### config.mk
export PLATFORM = ihp-sg13g2
export DESIGN_NAME = hash_chain_engine
export DESIGN_NICKNAME = d
export VERILOG_FILES = /design/src/rtl/hash_pkg.sv /design/src/rtl/hash_round.sv /design/src/rtl/hash_chain_engine.sv
export SDC_FILE = /design/constraint.sdc
export NUM_CORES = 1
export LEC_CHECK = 0
export BUFFER_PORTS_ARGS = -buffer_cell sg13g2_buf_1
export CAP_MARGIN = 15
export CELL_PAD_IN_SITES_DETAIL_PLACEMENT = 1
export CELL_PAD_IN_SITES_GLOBAL_PLACEMENT = 1
export CORE_UTILIZATION = 23
export DETAILED_ROUTE_END_ITERATION = 10
export PLACE_DENSITY = 0.51
export RECOVER_POWER = 100
export SLEW_MARGIN = 0
export SYNTH_ARGS = -nofsm -noshare
export SYNTH_HDL_FRONTEND = slang
export SYNTH_SLANG_ARGS = --single-unit
### constraint.sdc
create_clock -name clk -period 4.82 [get_ports clk]
set_clock_uncertainty 0.2 [all_clocks]
set_input_delay 0.964 -clock clk [delete_from_list [all_inputs] [get_ports clk]]
set_output_delay 0.964 -clock clk [all_outputs]
set_load 0.02 [all_outputs]
### src/rtl/hash_pkg.sv
// hash_pkg: byte type, FSM states and rotate helpers shared by the hash chain engine
package hash_pkg;
    typedef logic [7:0] byte_t;
    typedef enum logic [1:0] {IDLE, WAIT_BLK, ROUND} state_t;
    function automatic byte_t rotl8(input byte_t b, input logic [2:0] a);
        logic [15:0] w;
        w = {b, b} << a;
        return w[15:8];
    endfunction
    function automatic logic [2:0] rot_amt(input int r);
        return 3'(1 + r % 7);
    endfunction
endpackage

### src/rtl/hash_round.sv
// hash_round: one combinational mixing round on working state h with message block m
module hash_round
    import hash_pkg::*;
#(
    parameter int N_BYTES = 4,
    parameter int RW      = 4
) (
    input  logic [N_BYTES*8-1:0] i_h,
    input  logic [N_BYTES*8-1:0] i_m,
    input  logic [RW-1:0]        i_r,
    output logic [N_BYTES*8-1:0] o_h
);
    localparam int IW = $clog2(N_BYTES);
    typedef logic [0:N_BYTES-1][7:0] block_t;
    block_t w_h, w_m, w_t, w_o;
    logic [IW-1:0] w_idx;
    assign w_h = i_h;
    assign w_m = i_m;
    assign o_h = w_o;
    always_comb begin
        w_t   = '0;
        w_o   = '0;
        w_idx = '0;
        for (int i = 0; i < N_BYTES; i++) begin
            w_idx  = IW'((i + int'(i_r)) % N_BYTES);
            w_t[i] = rotl8(w_h[i] ^ w_m[w_idx], rot_amt(int'(i_r)));
        end
        for (int i = 0; i < N_BYTES; i++)
            w_o[i] = w_t[i] + w_t[IW'((i + 1) % N_BYTES)];
    end
endmodule

### src/rtl/hash_chain_engine.sv
// hash_chain_engine: multi-block chained hash, one round per clock, digest with done pulse
module hash_chain_engine
    import hash_pkg::*;
#(
    parameter int N_BYTES = 4,
    parameter int ROUNDS  = 8
) (
    input  logic                 clk,
    input  logic                 rst,
    input  logic                 i_start,
    input  logic [N_BYTES*8-1:0] i_iv,
    input  logic                 i_blk_valid,
    output logic                 o_blk_ready,
    input  logic [N_BYTES*8-1:0] i_blk_data,
    input  logic                 i_blk_last,
    output logic                 o_busy,
    output logic [N_BYTES*8-1:0] o_digest,
    output logic                 o_done
);
    localparam int CW = $clog2(ROUNDS) + 1;
    state_t               r_state;
    logic [N_BYTES*8-1:0] r_chain, r_h, r_m, r_digest, w_h_next;
    logic                 r_last, r_done;
    logic [CW-1:0]        r_ctr;

    hash_round #(.N_BYTES(N_BYTES), .RW(CW)) u_round (
        .i_h(r_h),
        .i_m(r_m),
        .i_r(r_ctr),
        .o_h(w_h_next)
    );

    assign o_blk_ready = r_state == WAIT_BLK;
    assign o_busy      = r_state != IDLE;
    assign o_digest    = r_digest;
    assign o_done      = r_done;

    always_ff @(posedge clk) begin
        if (rst) begin
            r_state  <= IDLE;
            r_chain  <= '0;
            r_h      <= '0;
            r_m      <= '0;
            r_digest <= '0;
            r_last   <= 1'b0;
            r_done   <= 1'b0;
            r_ctr    <= '0;
        end else begin
            r_done <= 1'b0;
            case (r_state)
                IDLE: if (i_start) begin
                    r_chain <= i_iv;
                    r_state <= WAIT_BLK;
                end
                WAIT_BLK: if (i_blk_valid) begin
                    r_m     <= i_blk_data;
                    r_h     <= r_chain;
                    r_last  <= i_blk_last;
                    r_ctr   <= '0;
                    r_state <= ROUND;
                end
                ROUND: begin
                    r_h   <= w_h_next;
                    r_ctr <= r_ctr + CW'(1);
                    // r_chain still holds the block's input chain here, giving the feed-forward
                    if (r_ctr == CW'(ROUNDS - 1)) begin
                        r_chain <= w_h_next ^ r_chain;
                        r_state <= r_last ? IDLE : WAIT_BLK;
                        if (r_last) begin
                            r_digest <= w_h_next ^ r_chain;
                            r_done   <= 1'b1;
                        end
                    end
                end
                default: r_state <= IDLE;
            endcase
        end
    end
endmodule

==> results.txt, run 1 <==
----------------------------------------------------
[Synthesis]
  YS warnings ... 1
  Xor/xnor cell area share of the yosys netlist ... 0.101
  Dominant cells by area after synthesis ... sg13g2_dfrbpq_1 (36%), sg13g2_mux4_1 (14%), sg13g2_nand2_1 (6.8%)
  Fraction of synthesized area in multiplexers ... 0.186
  Synthesized area ... 0.0140 mm²
  Primary FF master, synth ... sg13g2_dfrbpq_1
  Cell type with the largest total area after synthesis ... sg13g2_dfrbpq_1
  Sequential element share of the synthesized area ... 0.364
  #FFs+latches synth ... 104
  Largest family of logic cells by synthesized area ... multiplexers
  Synthesized area divided by synthesized cell count ... between 15 and 20 µm²
  Gate count after technology mapping ... 824
  Synthesized-area fraction occupied by ao, oa, aoi and oai cells ... 0.119
  Share of Yosys cell area claimed by the top area cell type ... 0.364
  Area fraction in and, or, nand and nor cells after synthesis ... 0.156
  Number of unique standard cell types used by synthesis ... 37

[Critical path]
  Series of cell instances along the critical path ... buf_1 -> nand2_1 -> nand2_1 -> a221oi_1 -> buf_1 -> mux4_1 -> mux2_1 -> nor2_1 -> a221oi_1 -> a221oi_1 -> nor3_1 -> a21o_1 -> o21ai_1 -> xnor2_1 -> mux2_1 -> a21oi_2
  Category of cells accounting for the largest share of critical-path delay ... compound AO/OA/AOI/OAI gates
  Worst reg-to-reg setup slack ... 1.09 ns
  Peak fanout along the critical path ... 8
  Endpoint of the worst register-to-register path ... r_chain[30]$_SDFFE_PP0P_
  Endpoint arrival time on the critical path ... roughly 3.7 ns
  Reg2reg start ... r_ctr[0]$_SDFFE_PP0P_
  Max stage delay on crit path ... 0.70 ns
  Critical Path Start Type ... flip-flop
  CP most frequent cell ... sg13g2_a221oi_1
  Crit path buf inv count ... 2
  Master of the slowest instance on the critical path ... sg13g2_a221oi_1
  Cells on worst reg2reg path ... 16
  Worst setup EP type ... flip-flop
  CP Class ... reg2reg
  Required time of the critical path ... 4.81 ns

[Cells and area]
  Final nets ... between 1,000 and 1,500
  Area taken by multi-input logic gates ... 0.00785 mm²
  Share of final-layout standard cells stronger than drive strength 1 ... 0.0213
  Ant diodes ... 0
  Number of filler instances in the final layout ... 4,381
  Area taken by flip-flops and latches ... 0.00509 mm²
  Commonest non-fill, non-tap cells in the layout ... sg13g2_buf_1 (154), sg13g2_nand2_1 (131), sg13g2_dfrbpq_1 (104), sg13g2_tiehi (104), sg13g2_a21oi_1 (83)
  Layout overhead on the synthesized area ... 12.6%
  Most common cell after layout, fill and taps aside ... sg13g2_buf_1

[CTS]
  CTS Root Cell ... sg13g2_buf_8
  Setup Buffers After CTS ... 0
  Clock insertion delay at the later pin of the skew report ... 0.31 ns
  Cts bufs inserted ... 17
  Clock Tree Buf Depth ... 2
  Resized Gates After CTS ... 0
  Clock input transition at the sequential cells of the worst setup and hold paths ... 0.03 ns
  Clock net sink count ... 104
  CTS Hold Buffers Added ... 0
  Clock tree from TritonCTS ... built
  Depth of the CTS H-tree ... 4

[Flow run]
  Number of maximum-capacitance violations ... 0

[Hold path]
  Type of the tightest min-delay check ... reg2reg
  Worst Hold Path Cells ... 2
  Hold_sp ... o_digest[30]$_SDFFE_PP0P_
  Destination of the worst hold path ... o_digest[30]$_SDFFE_PP0P_

[STA]
  Relative slew slack ... 0.647
  Post-route clock period utilization ... 0.773
  Worst hold slack across all endpoints ... approximately 0.088 ns
  Summed negative setup slack over all endpoints ... 0 ns
  Achievable frequency ... between 200 and 300 MHz
  Max-slew violation count ... 0
  Max-fanout violation count ... 1
  RSZ-0062 raised after global routing ... no
  Fin worst setup slack ... 1.09 ns
  Final Critical Period ... 3.73 ns
  Final count of hold timing violations ... 0
  Actual transition at the worst max-transition pin ... about 0.9 ns
  Endpoints failing setup ... 0

[Routing]
  Number of nets with antenna violations after routing ... 0
  Vias ... about 6,100
  Wire length the detailed router placed on Metal2 ... 16.6 mm
  Detailed Routing Iterations Pass 1 ... 4
  Total routed wirelength ... approximately 31 mm
  Number of design-rule violations left by the first detailed-router iteration ... 226
  Metal3 layer wire length in the routed design ... between 10 and 15 mm
  Final routed DRC violation total ... 0
  Vias per cell ... a little under 6
  Detailed-route wire length per cell ... a little over 30 µm
  Sum of Metal4 wire segment lengths after detailed routing ... 270 µm

[Die]
  Number of ports placed on the die boundary ... 104
  Tap Count ... 0
  Starting density of the core ... 0.235
  Chip Height ... between 200 and 300 µm
  Row count ... 64
  Area of the core ... 0.0596 mm²
  Die area ... 0.0794 mm²
  Die X-Extent ... around 280 µm

[Power and ir drop]
  Total power density per cell area ... ~150 mW/mm²
  Maximum ir drop on the vdd rail ... approximately 0.0020 V
  Cell leakage power ... 2710 nW
  Power Total ... ~0.0023 W

[Global route]
  Remaining Overflow, GRT ... 0
  Maximum number of pins on one net before global-route repair ... 17
  Global router's overall resource usage ... 0.0520
  Global-route wire length before repair ... between 40 and 50 mm
  Initial antenna violation count ... 0
  Vias in the first global route ... 6,913

[Placement]
  I/O Buffers ... a little under 80
  Routability Congestion ... roughly 0.48
  Detailed placement HPWL ... 25.9 mm
  Setup WS pre-CTS ... 1.09 ns

[Run status]
  Outcome ... finished, violations left
  Failing checks ... fanout limit

----------------------------------------------------
## logic make-up (layout without fill, tap and decap cells)
logic type | after synthesis | after routing
other | 2 | 120
xor gates and xnor gates | 97 | 97
and+or+nand+nor | 270 | 270
DFF | 104 | 104
buffers and inverters | 96 | 188
muxes | 85 | 85
AOI/OAI and AO/OA | 170 | 170
## per-layer routing
layer   up-vias  global-route usage  share of wire
Metal1     3317                   -              -
Metal2     2712               0.122           0.53
Metal3       34              0.0878           0.46
Metal4        0             0.00135         0.0087
Metal5        -                   0              0
## cell type report
type	instances	share of cell area
inverters	9	0.00311
clock buffers	17	0.0475
clock inverters	8	0.00276
repair buffers	154	0.0709
tie cells	120	0.0552
multi-input cells	622	0.498
flip-flops and latches	104	0.323
## worst register-to-register path: stages (launching register included)
cell and delay [ns]:
sg13g2_dfrbpq_1 0.24, sg13g2_buf_1 0.20, sg13g2_nand2_1 0.07, sg13g2_nand2_1 0.06, sg13g2_a221oi_1 0.70, sg13g2_buf_1 0.35
sg13g2_mux4_1 0.26, sg13g2_mux2_1 0.15, sg13g2_nor2_1 0.05, sg13g2_a221oi_1 0.18, sg13g2_a221oi_1 0.16, sg13g2_nor3_1 0.27
sg13g2_a21o_1 0.17, sg13g2_o21ai_1 0.06, sg13g2_xnor2_1 0.21, sg13g2_mux2_1 0.22, sg13g2_a21oi_2 0.06
## stage by stage
stage / cell area [µm²] / utilization / instances
after detailed placement: 15000 / 0.252 / 1009
after global routing: 15800 / 0.265 / 1034
after floorplan: 14900 / - / 942
after global placement: 15000 / 0.252 / 1009
after CTS: 15800 / 0.265 / 1034
final: 15800 / 0.265 / 1034
## cell usage after synthesis, types with 2 or more instances
cell type,number
sg13g2_and3_1,3
sg13g2_nor2b_1,6
sg13g2_buf_4,11
sg13g2_o21ai_1,42
sg13g2_inv_1,9
sg13g2_nor2_1,43
sg13g2_buf_8,8
sg13g2_a21oi_2,2
sg13g2_nand2b_1,10
sg13g2_nand4_1,6
sg13g2_buf_2,9
sg13g2_nor3_2,3
sg13g2_a21o_1,8
sg13g2_nand2_1,131
sg13g2_and2_1,12
sg13g2_nand2_2,2
sg13g2_buf_1,55
sg13g2_dfrbpq_1,104
sg13g2_xor2_1,37
sg13g2_a221oi_1,6
sg13g2_nand3_1,26
sg13g2_xnor2_1,60
sg13g2_a21oi_1,82
sg13g2_a22oi_1,30
sg13g2_mux2_1,31
sg13g2_buf_16,3
sg13g2_mux4_1,53
sg13g2_or2_1,8
sg13g2_nor3_1,16
## sequential cells by signal, summed over array words and instances, names as in the netlist
register / flops
r_state: 2
r_m: 32
r_h: 24
o_digest: 16
r_chain: 24
r_ctr: 4
o_done: 1
r_last: 1
## report_power, final
group / internal (W) / switching, W
logic: 0.000147 / 0.000181
registers: 0.00121 / 0.0000244
clock network: 0.000503 / 0.000277
total: 0.00186 / 0.000483
## worst max path at each step
| stage | start | endpoint | cells past startpoint |
|---|---|---|---|
| final | r_ctr[0]$_SDFFE_PP0P_ | r_chain[30]$_SDFFE_PP0P_ | 16 |
| after global routing | r_ctr[0]$_SDFFE_PP0P_ | r_chain[31]$_SDFFE_PP0P_ | 16 |
| after CTS | r_ctr[0]$_SDFFE_PP0P_ | r_chain[30]$_SDFFE_PP0P_ | 16 |
| after detailed placement | r_ctr[0]$_SDFFE_PP0P_ | r_chain[30]$_SDFFE_PP0P_ | 16 |
| after global placement | r_ctr[0]$_SDFFE_PP0P_ | r_chain[30]$_SDFFE_PP0P_ | 16 |
| after floorplan | r_ctr[0]$_SDFFE_PP0P_ | r_chain[30]$_SDFFE_PP0P_ | 16 |
Power figures use the tool's default switching activity.
==> run 2, diff against run 1 <==
Settings changed: PLACE_DENSITY 0.51 to 0.52.
Clock period 4.82 ns to 3.15 ns, I/O delays scaled along.
==> results.txt, run 2 (synthesis gave the netlist of run 1 again) <==
----------------------------------------------------
[STA]
  Worst hold slack across all endpoints ... between 0.09 and 0.1 ns
  Max-slew violation count ... 0
  Final count of hold timing violations ... 0
  Max-fanout violation count ... 1
  Relative slew slack ... 0.847
  Final Critical Period ... 2.94 ns
  Summed negative setup slack over all endpoints ... 0 ns
  Fin worst setup slack ... 0.211 ns
  RSZ-0062 raised after global routing ... no
  Actual transition at the worst max-transition pin ... 0.383 ns
  Endpoints failing setup ... 0
  Achievable frequency ... between 300 and 400 MHz
  Post-route clock period utilization ... 0.933

[Critical path]
  Required time of the critical path ... 3.13 ns
  Critical Path Start Type ... flip-flop
  Endpoint arrival time on the critical path ... 2.91 ns
  Peak fanout along the critical path ... 8
  CP Class ... reg2reg
  Worst setup EP type ... flip-flop

[Die]
  Area of the core ... 0.0596 mm²
  Die area ... about 0.079 mm²
  Number of ports placed on the die boundary ... 104
  Row count ... 64
  Tap Count ... 0
  Starting density of the core ... 0.235
  Die X-Extent ... 282 µm
  Chip Height ... between 200 and 300 µm

[CTS]
  Clock tree from TritonCTS ... built
  Clock insertion delay at the later pin of the skew report ... 0.31 ns
  Depth of the CTS H-tree ... 4
  Clock Tree Buf Depth ... 2
  Clock net sink count ... 104
  Cts bufs inserted ... 17
  Clock input transition at the sequential cells of the worst setup and hold paths ... 0.03 ns
  CTS Root Cell ... sg13g2_buf_8
  CTS Hold Buffers Added ... 0

[Routing]
  Detailed-route wire length per cell ... 29.6 µm
  Number of design-rule violations left by the first detailed-router iteration ... 221
  Wire length the detailed router placed on Metal2 ... about 17 mm
  Vias ... around 6,200
  Total routed wirelength ... 31.9 mm
  Sum of Metal4 wire segment lengths after detailed routing ... 161 µm
  Detailed Routing Iterations Pass 1 ... 4
  Metal3 layer wire length in the routed design ... 14.9 mm
  Final routed DRC violation total ... 0
  Vias per cell ... between 5 and 6
  Number of nets with antenna violations after routing ... 0

[Cells and area]
  Commonest non-fill, non-tap cells in the layout ... sg13g2_buf_1 (175), sg13g2_nand2_1 (131), sg13g2_tiehi (104)
  Ant diodes ... 0
  Most common cell after layout, fill and taps aside ... sg13g2_buf_1
  Layout overhead on the synthesized area ... 16.1%
  Number of filler instances in the final layout ... between 4,000 and 5,000
  Non-filler cells in the finished layout ... 1,078
  Flip-flop count of the largest register after layout ... 32
  Share of final-layout standard cells stronger than drive strength 1 ... 0.0455
  Register with the highest flop count ... r_m
  Registers with the most flip-flops ... r_m: 32 flops, r_chain: 24 flops, r_h: 24 flops
  Area taken by multi-input logic gates ... a little under 0.008 mm²
  Area taken by flip-flops and latches ... between 0.005 and 0.006 mm²
  Final nets ... approximately 1,100

[Global route]
  Initial antenna violation count ... 0
  Vias in the first global route ... 7,045
  Global router's overall resource usage ... 0.0535
  Global-route wire length before repair ... 49.1 mm
  Remaining Overflow, GRT ... 0
  Maximum number of pins on one net before global-route repair ... 17

[Hold path]
  Type of the tightest min-delay check ... reg2reg

[Power and ir drop]
  Total power density per cell area ... 222 mW/mm²
  Maximum ir drop on the vdd rail ... around 0.0043 V
  Power Total ... 0.00361 W
  Cell leakage power ... 2680 nW

[Run status]
  Failing checks ... fanout limit
  Outcome ... finished, violations left

[Placement]
  Routability Congestion ... 0.484
  I/O Buffers ... 79
  Number of cells in the design after placement ... 1,049
  Detailed placement HPWL ... 26.6 mm
  Setup WS pre-CTS ... around 0.12 ns

[Flow run]
  Number of maximum-capacitance violations ... 0

----------------------------------------------------
run 2: cell types whose count changed in the layout (fill, tap and decap cells not counted):
| cell | delta |
|---|---|
| sg13g2_buf_1 | +21 |
| sg13g2_nor3_2 | +2 |
| sg13g2_nand2b_1 | -1 |
| sg13g2_nor3_1 | -2 |
| sg13g2_buf_2 | +15 |
| sg13g2_dfrbpq_1 | -1 |
| sg13g2_buf_4 | +1 |
| sg13g2_buf_8 | +7 |
| sg13g2_dfrbpq_2 | +1 |
| sg13g2_nand2b_2 | +1 |
run 2: per-layer routing:
layer / vias up / global-route usage / part of all wire
Metal2: 2759 / 0.128 / 0.53
Metal5: - / 0 / 0
Metal4: 0 / 0.000431 / 0.0050
Metal1: 3405 / - / -
Metal3: 33 / 0.0898 / 0.47
run 2: what timing repair did:
item | in CTS | in global routing
gates resized for setup | 0 | 5
setup buffers | 0 | 4
endpoints found under the setup margin | 0 | 17
run 2: layout make-up:
class,count,area share
multi-input cells,622,0.484
flip-flops and latches,104,0.313
repair buffers,198,0.0975
tie cells,120,0.0535
clock buffers,17,0.0461
inverters,9,0.00301
clock inverters,8,0.00268
run 2: worst max-delay path, cell delays in order (launching register included):
cell,delay (ns)
sg13g2_dfrbpq_1,0.23
sg13g2_buf_8,0.13
sg13g2_buf_8,0.10
sg13g2_mux4_1,0.30
sg13g2_xor2_1,0.15
sg13g2_mux4_1,0.23
sg13g2_mux2_2,0.17
sg13g2_or2_1,0.16
sg13g2_a221oi_1,0.20
sg13g2_a221oi_1,0.16
sg13g2_nor3_2,0.14
sg13g2_a21o_1,0.13
sg13g2_o21ai_1,0.07
sg13g2_xnor2_1,0.08
sg13g2_buf_2,0.12
sg13g2_mux2_1,0.17
sg13g2_a21oi_1,0.06
run 2: worst paths after layout:
check                                 start                   endpoint  slack [ns]  cells after the start
setup reg to reg      r_ctr[0]$_SDFFE_PP0P_   r_chain[30]$_SDFFE_PP0P_        0.21                     16
setup / recovery      r_ctr[0]$_SDFFE_PP0P_   r_chain[30]$_SDFFE_PP0P_        0.21                     16
hold reg to reg   o_digest[30]$_SDFFE_PP0P_  o_digest[30]$_SDFFE_PP0P_        0.09                      2
hold / removal    o_digest[30]$_SDFFE_PP0P_  o_digest[30]$_SDFFE_PP0P_        0.09                      2
run 2: stage by stage:
| step | util | cell area [µm²] |
|---|---|---|
| 2_1_floorplan | - | 14900 |
| 3_3_place_gp | 0.259 | 15400 |
| 3_5_place_dp | 0.259 | 15400 |
| 4_1_cts | 0.272 | 16200 |
| 5_1_grt | 0.273 | 16300 |
| 6_report | 0.273 | 16300 |
run 2: where the power goes:
| part | total, W | internal [W] | switching, W |
|---|---|---|---|
| clock | 0.00119 | 0.000769 | 0.000420 |
| combinational | 0.000531 | 0.000242 | 0.000288 |
| sequential | 0.00189 | 0.00185 | 0.0000378 |
| total | 0.00361 | 0.00287 | 0.000747 |
==> run 3, diff against run 2 <==
Settings changed: PLACE_DENSITY 0.52 to not set, PLACE_DENSITY_LB_ADDON set to 0.2, SKIP_CTS_REPAIR_TIMING set to 1.
==> results.txt, run 3 (synthesis gave the netlist of run 1 again) <==
----------------------------------------------------
[Global route]
  Global-route wire length before repair ... 48.8 mm
  Most crowded layer after global routing ... Metal2
  Metal3 Resource Use GR ... 0.0884
  Metal4 track demand over resource in global routing ... 0.000809
  Global router's overall resource usage ... 0.0533
  Vias in the first global route ... 6,865
  Maximum number of pins on one net before global-route repair ... 17
  Initial antenna violation count ... 0
  Metal2 GRT Util ... 0.128
  Remaining Overflow, GRT ... 0

[STA]
  Actual transition at the worst max-transition pin ... about 0.4 ns
  Max-fanout violation count ... 1
  Fin worst setup slack ... 0.246 ns
  RSZ-0062 raised after global routing ... no
  Relative slew slack ... 0.840
  Max-slew violation count ... 0
  Post-route clock period utilization ... 0.922
  Final Critical Period ... 2.90 ns
  Worst hold slack across all endpoints ... between 0.09 and 0.1 ns
  Endpoints failing setup ... 0
  Summed negative setup slack over all endpoints ... 0 ns
  Final count of hold timing violations ... 0
  Achievable frequency ... 344 MHz

[CTS]
  Cts bufs inserted ... 17
  Clock insertion delay at the later pin of the skew report ... 0.31 ns
  Clock Tree Buf Depth ... 2
  Clock tree from TritonCTS ... built
  Depth of the CTS H-tree ... 4
  Clock input transition at the sequential cells of the worst setup and hold paths ... 0.03 ns
  Clock net sink count ... 104
  CTS Root Cell ... sg13g2_buf_8

[Critical path]
  Max stage delay on crit path ... 0.31 ns
  Worst setup EP type ... flip-flop
  Required time of the critical path ... approximately 3.1 ns
  Crit path buf inv count ... 7
  Cells on worst reg2reg path ... 17
  First element of the critical path ... r_ctr[0]$_SDFFE_PP0P_
  Master of the slowest instance on the critical path ... sg13g2_mux4_1
  Category of cells accounting for the largest share of critical-path delay ... buffers and inverters
  Reg2reg start ... r_ctr[0]$_SDFFE_PP0P_
  CP Class ... reg2reg
  Endpoint arrival time on the critical path ... 2.88 ns
  Peak fanout along the critical path ... 8
  Series of cell instances along the critical path ... buf_2 -> o21ai_1 -> xor2_1 -> buf_2 -> buf_2 -> mux4_1 -> buf_1 -> buf_1 -> a21oi_1 -> and3_1 -> nor3_2 -> buf_1 -> o21ai_1 -> xnor2_1 -> buf_2 -> mux2_1 -> a21oi_2
  Critical path depth ... 17
  Critical Path Start Type ... flip-flop
  Worst reg-to-reg setup slack ... approximately 0.25 ns
  CP most frequent cell ... sg13g2_buf_2

[Cells and area]
  Ant diodes ... 0
  Area taken by multi-input logic gates ... 0.00787 mm²
  Non-filler cells in the finished layout ... 1,063
  Final nets ... 1,126
  Commonest non-fill, non-tap cells in the layout ... sg13g2_buf_1 (161), sg13g2_nand2_1 (131), sg13g2_tiehi (104)
  Area taken by flip-flops and latches ... about 0.0051 mm²
  Register with the highest flop count ... r_m
  Share of final-layout standard cells stronger than drive strength 1 ... 0.0461
  Registers with the most flip-flops ... r_m: 32 flops, r_chain: 24 flops, r_h: 24 flops
  Number of filler instances in the final layout ... 4,366
  Most common cell after layout, fill and taps aside ... sg13g2_buf_1
  Layout overhead on the synthesized area ... 15.2%
  Flip-flop count of the largest register after layout ... 32

[Routing]
  Wire length the detailed router placed on Metal2 ... 17.2 mm
  Number of nets with antenna violations after routing ... 0
  Detailed Routing Iterations Pass 1 ... 4
  Vias per cell ... between 5 and 6
  Final routed DRC violation total ... 0
  Vias ... 6,172
  Detailed-route wire length per cell ... around 30 µm
  Total routed wirelength ... ~32 mm
  Number of design-rule violations left by the first detailed-router iteration ... 230
  Metal3 layer wire length in the routed design ... roughly 14 mm
  Sum of Metal4 wire segment lengths after detailed routing ... 278 µm

[Hold path]
  Type of the tightest min-delay check ... reg2reg
  Worst Hold Path Cells ... 2
  Hold_sp ... r_chain[23]$_SDFFE_PP0P_

[Die]
  Area of the core ... 0.0596 mm²
  Die area ... between 0.07 and 0.08 mm²
  Row count ... 64
  Chip Height ... 282 µm
  Die X-Extent ... 282 µm
  Starting density of the core ... 0.235
  Tap Count ... 0
  Number of ports placed on the die boundary ... 104

[Power and ir drop]
  Power Total ... 0.00362 W
  Total power density per cell area ... 224 mW/mm²
  Cell leakage power ... 2690 nW
  Maximum ir drop on the vdd rail ... slightly below 0.004 V

[Placement]
  Routability Congestion ... 0.483
  Setup WS pre-CTS ... 0.111 ns
  I/O Buffers ... 79
  Detailed placement HPWL ... around 27 mm
  Number of cells in the design after placement ... 1,036

[Run status]
  Outcome ... finished, violations left
  Failing checks ... fanout limit

[Flow run]
  Number of maximum-capacitance violations ... 0

----------------------------------------------------
-- run 3: cell types whose count changed in the layout (fill, tap and decap cells not counted) --
cell / delta
sg13g2_a21oi_1: -1
sg13g2_nand2b_1: +1
sg13g2_buf_8: -1
sg13g2_and2_2: +1
sg13g2_nand2b_2: -1
sg13g2_a21oi_2: +1
sg13g2_and2_1: -1
sg13g2_buf_1: -14
-- run 3: through the flow --
stage,instance area [µm²],util
CTS,16100,0.271
global placement,15300,0.257
finish,16100,0.271
detailed placement,15300,0.257
floorplan,14900,-
global route,16100,0.271
-- run 3: report_power, final --
group | total (W) | internal [W] | switching, W
logic | 0.000524 | 0.000240 | 0.000284
clock network | 0.00120 | 0.000769 | 0.000432
registers | 0.00189 | 0.00185 | 0.0000377
-- run 3: worst paths after layout --
check / endpoint
setup / recovery: r_chain[30]$_SDFFE_PP0P_
hold / removal: r_h[23]$_SDFFE_PP0P_
setup reg to reg: r_chain[30]$_SDFFE_PP0P_
hold reg to reg: r_h[23]$_SDFFE_PP0P_
-- run 3: worst register-to-register path, stage by stage (launching register included) --
cell,delay (ns)
sg13g2_dfrbpq_2,0.23
sg13g2_buf_2,0.13
sg13g2_o21ai_1,0.15
sg13g2_xor2_1,0.22
sg13g2_buf_2,0.18
sg13g2_buf_2,0.21
sg13g2_mux4_1,0.31
sg13g2_buf_1,0.10
sg13g2_buf_1,0.08
sg13g2_a21oi_1,0.10
sg13g2_and3_1,0.15
sg13g2_nor3_2,0.05
sg13g2_buf_1,0.10
sg13g2_o21ai_1,0.10
sg13g2_xnor2_1,0.11
sg13g2_buf_2,0.12
sg13g2_mux2_1,0.17
sg13g2_a21oi_2,0.06
-- run 3: per-layer routing --
layer   up-vias  share of wire
Metal1     3378              -
Metal2     2768           0.54
Metal3       26           0.45
Metal4        0         0.0087
Metal5        -              0
-- run 3: final cells by class --
cell class | instances | area share
inverter | 9 | 0.00304
clock buffer | 17 | 0.0464
timing repair buffer | 183 | 0.0905
clock inverter | 8 | 0.00270
multi-input combinational | 622 | 0.488
sequential | 104 | 0.316
tie | 120 | 0.0540
